$ cat config.mk
export PLATFORM = ihp-sg13g2
export DESIGN_NAME = ifetch_unit
export DESIGN_NICKNAME = d
export VERILOG_FILES = /design/src/rtl/cpu_pkg.sv /design/src/rtl/ifetch_queue.sv /design/src/rtl/ifetch_unit.sv
export SDC_FILE = /design/constraint.sdc
export NUM_CORES = 1
export LEC_CHECK = 0
export CAP_MARGIN = 40
export CORE_AREA = 30 30 304 307
export CTS_CLUSTER_DIAMETER = 200
export CTS_CLUSTER_SIZE = 4
export DETAILED_ROUTE_END_ITERATION = 7
export DIE_AREA = 0 0 334 337
export DONT_BUFFER_PORTS = 1
export PLACE_DENSITY = 0.65
export SYNTH_ARGS = -nofsm -noshare
export SYNTH_HDL_FRONTEND = slang
export SYNTH_SLANG_ARGS = --single-unit
$ cat constraint.sdc
create_clock -name cpu_clk -period 3.6 [get_ports cpu_clk]
set_input_delay 0.54 -clock cpu_clk [delete_from_list [all_inputs] [get_ports cpu_clk]]
set_output_delay 0.54 -clock cpu_clk [all_outputs]
set_load 0.05 [all_outputs]
$ cat src/rtl/cpu_pkg.sv
// Shared fetch-side types: FSM state encoding, queue entry layout and fetch constants.
package cpu_pkg;

  localparam int          INST_W  = 32;
  localparam logic [31:0] PC_STEP = 32'd4;

  typedef enum logic [1:0] {
    IDLE,
    REQ,
    WAIT,
    FLUSH
  } fetch_state_t;

  typedef struct packed {
    logic [31:0]       pc;
    logic [INST_W-1:0] inst;
  } iq_entry_t;

endpackage

$ cat src/rtl/ifetch_queue.sv
// Circular instruction queue with synchronous clear and a registered head entry.
module ifetch_queue
  import cpu_pkg::*;
#(
  parameter int DEPTH = 4,
  parameter int AW    = $clog2(DEPTH)
) (
  input  logic      clk,
  input  logic      srst,
  input  logic      clear,
  input  logic      push,
  input  iq_entry_t push_data,
  input  logic      pop,
  output logic [AW:0] count,
  output logic      valid,
  output iq_entry_t head
);

  iq_entry_t       mem_q [DEPTH];
  logic [AW-1:0]   wr_ptr_q, wr_ptr_d;
  logic [AW-1:0]   rd_ptr_q, rd_ptr_d;
  logic [AW:0]     count_q, count_d;
  iq_entry_t       head_q, head_d;
  logic            do_push, do_pop;

  always_comb begin
    do_push  = push && !clear;
    do_pop   = pop && !clear && (count_q != '0);
    wr_ptr_d = wr_ptr_q;
    rd_ptr_d = rd_ptr_q;
    count_d  = count_q;
    if (clear) begin
      wr_ptr_d = '0;
      rd_ptr_d = '0;
      count_d  = '0;
    end else begin
      if (do_push) wr_ptr_d = wr_ptr_q + AW'(1);
      if (do_pop)  rd_ptr_d = rd_ptr_q + AW'(1);
      case ({do_push, do_pop})
        2'b10:   count_d = count_q + (AW+1)'(1);
        2'b01:   count_d = count_q - (AW+1)'(1);
        default: count_d = count_q;
      endcase
    end
    // The head is precomputed so decode sees a flopped entry; a push into an
    // otherwise empty slot must forward the incoming word.
    head_d = '0;
    if (count_d != '0) begin
      if (do_push && (wr_ptr_q == rd_ptr_d)) head_d = push_data;
      else                                   head_d = mem_q[rd_ptr_d];
    end
  end

  always_ff @(posedge clk) begin
    if (do_push) mem_q[wr_ptr_q] <= push_data;
  end

  always_ff @(posedge clk) begin
    if (srst) begin
      wr_ptr_q <= '0;
      rd_ptr_q <= '0;
      count_q  <= '0;
      head_q   <= '0;
    end else begin
      wr_ptr_q <= wr_ptr_d;
      rd_ptr_q <= rd_ptr_d;
      count_q  <= count_d;
      head_q   <= head_d;
    end
  end

  assign count = count_q;
  assign valid = (count_q != '0);
  assign head  = head_q;

endmodule

$ cat src/rtl/ifetch_unit.sv
// Fetch front end: owns the PC, issues one icache request at a time and queues words for decode.
// Optional macro IFQ_BYPASS_EN forwards a response straight to decode when the queue is empty.
module ifetch_unit
  import cpu_pkg::*;
#(
  parameter logic [31:0] RESET_PC = 32'hBFC0_0000,
  parameter int          IQ_DEPTH = 4,
  parameter int          IQ_AW    = $clog2(IQ_DEPTH)
) (
  input  logic        cpu_clk,
  input  logic        cpu_rst,
  input  logic        redirect_valid,
  input  logic [31:0] redirect_pc,
  output logic        inst_rreq,
  output logic [31:0] inst_addr,
  output logic        branch_flush,
  output logic        pause_icache,
  input  logic        icache_stall,
  input  logic        inst_valid,
  input  logic [31:0] inst_out,
  output logic        id_valid,
  output logic [31:0] id_pc,
  output logic [31:0] id_inst,
  input  logic        id_ready
);

  localparam logic [IQ_AW+1:0] DEPTH_W = (IQ_AW+2)'(IQ_DEPTH);

  fetch_state_t       state_q, state_d;
  logic [31:0]        pc_q, pc_d;
  logic [31:0]        inst_addr_q, inst_addr_d;
  logic               inst_rreq_q, branch_flush_q;
  logic [IQ_AW:0]     iq_count;
  logic               iq_valid;
  iq_entry_t          iq_head, push_entry;
  logic               push_en, pop_en, bypass, outstanding;
  logic [IQ_AW+1:0]   occupancy, count_after;
  logic [2:0]         unused_in;

  // Stall is informational only; the low PC bits are always forced to zero.
  assign unused_in = {icache_stall, redirect_pc[1:0]};

  always_comb begin
    outstanding = (state_q == REQ) || (state_q == WAIT);
    occupancy   = {1'b0, iq_count} + {{(IQ_AW+1){1'b0}}, outstanding};
    pop_en      = iq_valid && id_ready && !redirect_valid;
    push_entry  = '{pc: pc_q, inst: inst_out};
    state_d     = state_q;
    pc_d        = pc_q;
    inst_addr_d = inst_addr_q;
    push_en     = 1'b0;
    bypass      = 1'b0;
    count_after = {1'b0, iq_count};
    case (state_q)
      IDLE:  if (occupancy < DEPTH_W) state_d = REQ;
      REQ:   state_d = WAIT;
      WAIT: begin
        if (inst_valid) begin
`ifdef IFQ_BYPASS_EN
          bypass = (iq_count == '0) && id_ready;
`endif
          push_en     = !bypass;
          count_after = {1'b0, iq_count} + {{(IQ_AW+1){1'b0}}, push_en}
                        - {{(IQ_AW+1){1'b0}}, pop_en};
          pc_d        = pc_q + PC_STEP;
          // Re-request only if the next response is guaranteed a slot.
          state_d     = (count_after < DEPTH_W) ? REQ : IDLE;
        end
      end
      FLUSH: state_d = IDLE;
      default: state_d = IDLE;
    endcase
    if (redirect_valid) begin
      push_en = 1'b0;
      bypass  = 1'b0;
      pc_d    = {redirect_pc[31:2], 2'b00};
      state_d = (state_q == IDLE) ? IDLE : FLUSH;
    end
    if (state_d == REQ) inst_addr_d = pc_d;
  end

  always_ff @(posedge cpu_clk) begin
    if (cpu_rst) begin
      state_q        <= IDLE;
      pc_q           <= RESET_PC;
      inst_addr_q    <= RESET_PC;
      inst_rreq_q    <= 1'b0;
      branch_flush_q <= 1'b0;
    end else begin
      state_q        <= state_d;
      pc_q           <= pc_d;
      inst_addr_q    <= inst_addr_d;
      inst_rreq_q    <= (state_d == REQ);
      branch_flush_q <= (state_d == FLUSH);
    end
  end

  ifetch_queue #(
    .DEPTH (IQ_DEPTH),
    .AW    (IQ_AW)
  ) u_queue (
    .clk       (cpu_clk),
    .srst      (cpu_rst),
    .clear     (redirect_valid),
    .push      (push_en),
    .push_data (push_entry),
    .pop       (pop_en),
    .count     (iq_count),
    .valid     (iq_valid),
    .head      (iq_head)
  );

  assign inst_rreq    = inst_rreq_q;
  assign inst_addr    = inst_addr_q;
  assign branch_flush = branch_flush_q;
  assign pause_icache = 1'b0;

`ifdef IFQ_BYPASS_EN
  assign id_valid = iq_valid || bypass;
  assign id_pc    = bypass ? pc_q : iq_head.pc;
  assign id_inst  = bypass ? inst_out : iq_head.inst;
`else
  assign id_valid = iq_valid;
  assign id_pc    = iq_head.pc;
  assign id_inst  = iq_head.inst;
`endif

endmodule

==> results of run 1 <==
[how the worst max path moves through the flow]
stage                                           start                     endpoint  slack, ps  depth (start not counted)
after detailed placement                     id_ready  u_queue.head[60]$_SDFF_PP0_        960                          9
final                     u_queue.count[1]$_SDFF_PP0_   u_queue.head[2]$_SDFF_PP0_       1050                         10
after floorplan                              id_ready  u_queue.head[10]$_SDFF_PP0_       1930                         10
after CTS                 u_queue.count[1]$_SDFF_PP0_   u_queue.head[2]$_SDFF_PP0_       1040                         10
after global routing      u_queue.count[1]$_SDFF_PP0_   u_queue.head[2]$_SDFF_PP0_        820                         10
after global placement                       id_ready  u_queue.head[60]$_SDFF_PP0_       1010                          9
[stage by stage]
| step | std cells | power [mW] | area [sq um] | hold slack (ps) |
|---|---|---|---|---|
| 2_1_floorplan | 2049 | 6.99 | 38600 | 297 |
| 3_3_place_gp | 2003 | 6.99 | 36400 | 306 |
| 3_5_place_dp | 2003 | 7.01 | 36400 | 307 |
| 4_1_cts | 2133 | 14.0 | 42200 | 159 |
| 5_1_grt | 2133 | 14.3 | 42200 | 156 |
| 6_report | 2133 | 13.9 | 42200 | 190 |
[logic make-up after synthesis]
group / count (synthesis) / synth area share (%)
compound gates: 204 / 6.01
xor+xnor: 34 / 1.38
buf+inv: 213 / 9.60
flops: 395 / 54.2
mux: 321 / 16.3
other cells: 2 / 0.0406
simple gates: 486 / 12.5
[metal layers]
metal / part of all wire [%] / wire length (um) / track usage (%)
Metal5: 0 / 0 / 0
Metal4: 1.2 / 802 / 0
Metal3: 45 / 30500 / 12.6
Metal2: 53 / 35900 / 18.9
[synthesized netlist by cell type, drive strengths merged]
library cell / count
nand3b: 57
inv: 11
nor4: 10
o21ai: 122
or2: 3
xnor2: 20
tiehi: 1
tielo: 1
dfrbpq: 395
a21o: 1
nand3: 35
nor2: 133
a21oi: 27
mux2: 321
nor2b: 56
nand2: 125
buf: 202
a221oi: 54
and4: 1
nand4: 14
and3: 4
xor2: 14
nor3: 30
nand2b: 10
and2: 8
[critical path, stage by stage, from the launching register on]
cell and delay, ps:
dfrbpq_1 240, nor3_2 190, inv_4 150, a221oi_1 370, mux2_2 260, o21ai_1 100
buf_1 260, buf_1 220, nand2_2 200, buf_1 220, o21ai_1 190
[layout make-up]
type / count / area [sq um] / share of cell area, %
flip-flops and latches: 395 / 19400 / 45.9
multi-input cells: 1045 / 12900 / 30.6
clock buffers: 129 / 5830 / 13.8
tie cells: 396 / 2870 / 6.81
repair buffers: 156 / 1140 / 2.71
inverters: 11 / 65.3 / 0.155
clock inverters: 1 / 5.44 / 0.0129
[power by group]
part | internal, mW | switching [mW]
logic | 0.294 | 0.213
clock network | 5.15 | 1.82
registers | 6.30 | 0.168
total | 11.7 | 2.20
[flip-flops by register name (all words and copies together), names as in the netlist, 2 cells and up]
| register | count |
|---|---|
| u_queue.mem_q | 256 |
| u_queue.head | 64 |
| inst_addr | 32 |
| pc_q | 32 |
| u_queue.count | 3 |
| state_q | 2 |
| u_queue.rd_ptr_q | 2 |
| u_queue.wr_ptr_q | 2 |
==> impl_metrics.env, run 1 <==
export IMPL_grtUsageTotal_pct=7.73
export IMPL_synthCells=1655
export IMPL_ctsLongestPathBuffers=3
export IMPL_cts_setup_buffers=0
export IMPL_globalplace_congestion=0.528
export IMPL_outcome="complete, but fails checks"
export IMPL_fin_setup_tns_ps=0
export IMPL_synth_area_sq_mm=0.0357
export IMPL_num_io_pins=170
export IMPL_synth_top_cell_area_share_pct=54.2
export IMPL_drv_fanout=1
export IMPL_numCtsBuffers=116
export IMPL_synth_area_leaders="dfrbpq_1 54%, mux2_1 16%, buf_8 5.1%"
export IMPL_utilization_pct=55.9
export IMPL_rrSetupSlack_ps=1050
export IMPL_cap_violations=0
export IMPL_grt_remaining_overflow=0
export IMPL_dr_pass1_iters=5
export IMPL_ys_types=35
export IMPL_worst_slack_ps=1050
export IMPL_endpoint_kind="flop"
export IMPL_hp_class="in -> reg"
export IMPL_drive_gt1_share_pct=9.52
export IMPL_r2r_start="u_queue.count[1]$_SDFF_PP0_"
export IMPL_leakage_nw=2390
export IMPL_syn2layout_area_growth_pct=18.1
export IMPL_antenna_found_initial=0
export IMPL_cts_sinks=395
export IMPL_dpl_worst_slack_ps=957
export IMPL_crit_required_ps=3860
export IMPL_r2r_end="u_queue.head[2]$_SDFF_PP0_"
export IMPL_fmax_mhz=391
export IMPL_grt_max_degree=99
export IMPL_cts_root_buf="buf_8"
export IMPL_synth_warning_count=1
export IMPL_worstSkewPairLatency_ps=420
export IMPL_diodes=0
export IMPL_synth_seq_cells=395
export IMPL_grt_pass1_wl_um=101000
export IMPL_rsz0062_at_grt="false"
export IMPL_pwr_density_cell_mw_per_mm2=330
export IMPL_io_buffers=0
export IMPL_maxSlewViolCount=0
export IMPL_peakVddDrop_mv=7.68
export IMPL_hp_start="cpu_rst"
export IMPL_nWellTaps=0
export IMPL_hold_buffers=0
export IMPL_die_area_sq_mm=0.113
export IMPL_tightestPinTransition_ps=617
export IMPL_detailed_place_hpwl_um=49400
export IMPL_layout_common_cells="395 x dfrbpq_1, 395 x tiehi, 320 x mux2_1"
export IMPL_crit_type="reg -> reg"
export IMPL_cp_arrival_ps=2820
export IMPL_num_vias=12500
export IMPL_startpoint_type="flop"
export IMPL_ys_seq_area_share_pct=54.2
export IMPL_initial_core_util_pct=47.3
export IMPL_cts_repair_resized=0
export IMPL_violations="max-fanout violations"
export IMPL_min_to="pc_q[21]$_SDFF_PP0_"
export IMPL_hold_viol_final=0
export IMPL_rows=73
export IMPL_grt_pass1_vias=13600
export IMPL_avgRoutedWirePerCell_um=31.5
export IMPL_die_y_um=337
export IMPL_r2r_cells=10
export IMPL_core_sq_mm=0.0755
export IMPL_clkTransAtPathRegs_ps=20
export IMPL_htreeDepth=4
export IMPL_period_minus_slack_ps=2550
export IMPL_syn_area_per_cell_sq_um=21.6
export IMPL_synth_top_area_cell="dfrbpq_1"
export IMPL_drtIter0Drc=557
export IMPL_route_detailed_drc=0
export IMPL_vias_per_cell=5.86
export IMPL_finalSetupViolCount=0
export IMPL_nNetsFinal=2191
export IMPL_cts_tree="built"
export IMPL_hold_depth=1
export IMPL_wl_um=67200
export IMPL_cp_max_fo=7
export IMPL_clock_skew_ps=7.48
export IMPL_fill_cells=3827
export IMPL_period_share_pct=71.0
export IMPL_max_slew_margin_pct=75.4
export IMPL_dieWidth_um=334
export IMPL_postRouteAntennaNets=0
Note: power is estimated with default switching activity, not from simulation.
==> inputs of run 2 (changes only) <==
ABC_AREA = 1   (was default)
CORE_AREA = 30 30 295 298   (was 30 30 304 307)
DIE_AREA = 0 0 325 328   (was 0 0 334 337)
PLACE_DENSITY = 0.68   (was 0.65)
clock period = 2.2 ns   (was 3.6 ns; I/O delays follow)
==> impl_metrics.env, run 2 <==
export IMPL_fill_cells=3489
export IMPL_pwr_density_cell_mw_per_mm2=548
export IMPL_fin_setup_tns_ps=0
export IMPL_synthCells=2045
export IMPL_cts_root_buf="buf_8"
export IMPL_worstSkewPairLatency_ps=420
export IMPL_clock_skew_ps=8.10
export IMPL_path_cells="nand2_1 -> nor2_2 -> nand4_1 -> nor3_2 -> nand2_2 -> o21ai_1 -> nand3_1 -> a21oi_1 -> dlygate4sd3_1"
export IMPL_antenna_found_initial=0
export IMPL_startpoint_type="flop"
export IMPL_core_sq_mm=0.0700
export IMPL_io_buffers=0
export IMPL_multi_input_area_sq_mm=0.0118
export IMPL_num_io_pins=170
export IMPL_synth_area_leaders="dfrbpq_1 58%, o21ai_1 9.9%, nand2_1 8.2%"
export IMPL_grtUsageTotal_pct=8.44
export IMPL_cts_sinks=395
export IMPL_endpoint_kind="flop"
export IMPL_synth_area_sq_mm=0.0334
export IMPL_grt_remaining_overflow=0
export IMPL_wl_um=69900
export IMPL_violations="max-fanout violations"
export IMPL_worst_slack_ps=187
export IMPL_dpl_worst_slack_ps=115
export IMPL_globalplace_congestion=0.538
export IMPL_syn_area_per_cell_sq_um=16.3
export IMPL_nWellTaps=0
export IMPL_cp_max_fo=6
export IMPL_ys_types=31
export IMPL_initial_core_util_pct=47.7
export IMPL_cp_top_family="simple AND/OR/NAND/NOR gates"
export IMPL_fmax_mhz=497
export IMPL_cts_tree="built"
export IMPL_die_y_um=328
export IMPL_avgRoutedWirePerCell_um=26.1
export IMPL_nNetsFinal=2734
export IMPL_ys_seq_area_share_pct=58.0
export IMPL_postRouteAntennaNets=0
export IMPL_synth_ff_type="dfrbpq_1"
export IMPL_hp_class="in -> reg"
export IMPL_synthTopCellsByCount="395 x dfrbpq_1, 376 x nand2_1, 365 x o21ai_1"
export IMPL_max_stage_delay_ps=390
export IMPL_period_minus_slack_ps=2010
export IMPL_drtIter0Drc=714
export IMPL_htreeDepth=4
export IMPL_synth_warning_count=1
export IMPL_largest_register="u_queue.mem_q"
export IMPL_finalSetupViolCount=0
export IMPL_grt_pass1_wl_um=106000
export IMPL_critPathSlowestCell="dlygate4sd3_1"
export IMPL_hold_viol_final=0
export IMPL_detailed_place_hpwl_um=51400
export IMPL_layout_common_cells="395 x dfrbpq_1, 395 x tiehi, 376 x nand2_1"
export IMPL_drv_fanout=1
export IMPL_cap_violations=0
export IMPL_yosysMostFrequentCell="dfrbpq_1"
export IMPL_rows=70
export IMPL_vias_per_cell=5.69
export IMPL_fin_area_sq_mm=0.0429
export IMPL_grt_max_degree=32
export IMPL_crit_type="reg -> reg"
export IMPL_utilization_pct=61.3
export IMPL_num_vias=15200
export IMPL_dpl_cell_area_sq_mm=0.0367
export IMPL_max_slew_margin_pct=83.8
export IMPL_numCtsBuffers=116
export IMPL_metal3RoutedLength_um=32300
export IMPL_maxSlewViolCount=0
export IMPL_drive_gt1_share_pct=7.06
export IMPL_rsz0062_at_grt="false"
export IMPL_route_detailed_drc=0
export IMPL_syn2layout_area_growth_pct=28.7
export IMPL_dieWidth_um=325
export IMPL_synth_top_area_cell="dfrbpq_1"
export IMPL_largest_reg_flops=256
export IMPL_die_area_sq_mm=0.107
export IMPL_cp_arrival_ps=2310
export IMPL_metal4_length_um=2350
export IMPL_synth_seq_cells=395
export IMPL_crit_required_ps=2500
export IMPL_peakVddDrop_mv=12.1
export IMPL_tightestPinTransition_ps=406
export IMPL_clkTransAtPathRegs_ps=20
export IMPL_grt_pass1_vias=15400
export IMPL_outcome="complete, but fails checks"
export IMPL_dr_pass1_iters=4
export IMPL_synth_top_cell_area_share_pct=58.0
export IMPL_leakage_nw=2000
export IMPL_period_share_pct=91.5
export IMPL_metal2_length_um=35200
export IMPL_cp_num_buf_inv=1
export IMPL_ctsLongestPathBuffers=3
export IMPL_diodes=0
export IMPL_regArea_sq_mm=0.0194
## run 2: cell types whose count changed in the layout (fill, tap and decap cells not counted), sizes merged, moves of 80 or more
cell / change
a21oi: +177
inv: +136
o21ai: +243
buf: +80
mux2: -286
nand2: +258
## run 2: repair_timing
action	4_1_cts	5_1_grt
endpoints found under the setup margin	0	47
hold buffers	20	1
gates resized for setup	0	3
setup buffers	0	4
hold endpoints to repair	28	2
## run 2: layer usage
| layer | global-route usage (%) | part of all wire, % | up-vias |
|---|---|---|---|
| Metal5 | 0 | 0.043 | - |
| Metal4 | 0.314 | 3.4 | 4 |
| Metal3 | 14.3 | 46 | 381 |
| Metal2 | 19.8 | 50 | 6918 |
| Metal1 | - | - | 7925 |
## run 2: final cells by class
| type | count | share of cell area, % |
|---|---|---|
| multi-input cells | 1351 | 27.5 |
| inverters | 147 | 1.91 |
| clock inverters | 1 | 0.0127 |
| flip-flops and latches | 395 | 45.1 |
| clock buffers | 129 | 13.6 |
| repair buffers | 257 | 5.22 |
| tie cells | 396 | 6.69 |
## run 2: path summary, 6_finish.rpt
| check | start | endpoint | slack (ps) | cells past startpoint |
|---|---|---|---|---|
| max | pc_q[5]$_SDFF_PP0_ | pc_q[21]$_SDFF_PP0_ | 190 | 9 |
| min | redirect_valid | pc_q[13]$_SDFF_PP0_ | 40 | 2 |
| max reg2reg | pc_q[5]$_SDFF_PP0_ | pc_q[21]$_SDFF_PP0_ | 190 | 9 |
| min reg2reg | u_queue.mem_q[2][41]$_DFFE_PP_ | u_queue.mem_q[2][41]$_DFFE_PP_ | 290 | 2 |
## run 2: cells by family (layout without fill, tap and decap cells)
kind of cell | after synthesis | in the layout | synth area share (%)
DFF | 395 | 395 | 58.0
muxes | 35 | 35 | 1.90
AOI/OAI and AO/OA | 574 | 574 | 15.6
xor gates and xnor gates | 11 | 11 | 0.478
buffers and inverters | 297 | 534 | 6.57
other | 2 | 396 | 0.0435
and+or+nand+nor | 731 | 731 | 17.4
## run 2: power by group
group          switching (mW)  internal (mW)
registers               0.377           10.5
clock network            2.95           8.43
logic                   0.750          0.553
total                    4.08           19.5
## run 2: per-stage QoR
stage | cells | hold slack [ps] | power [mW]
3_5_place_dp | 2519 | 278 | 12.1
2_1_floorplan | 2439 | 266 | 11.8
3_3_place_gp | 2519 | 275 | 12.1
6_report | 2676 | 37.3 | 23.5
5_1_grt | 2676 | 2.35 | 24.1
4_1_cts | 2669 | 0.386 | 23.6
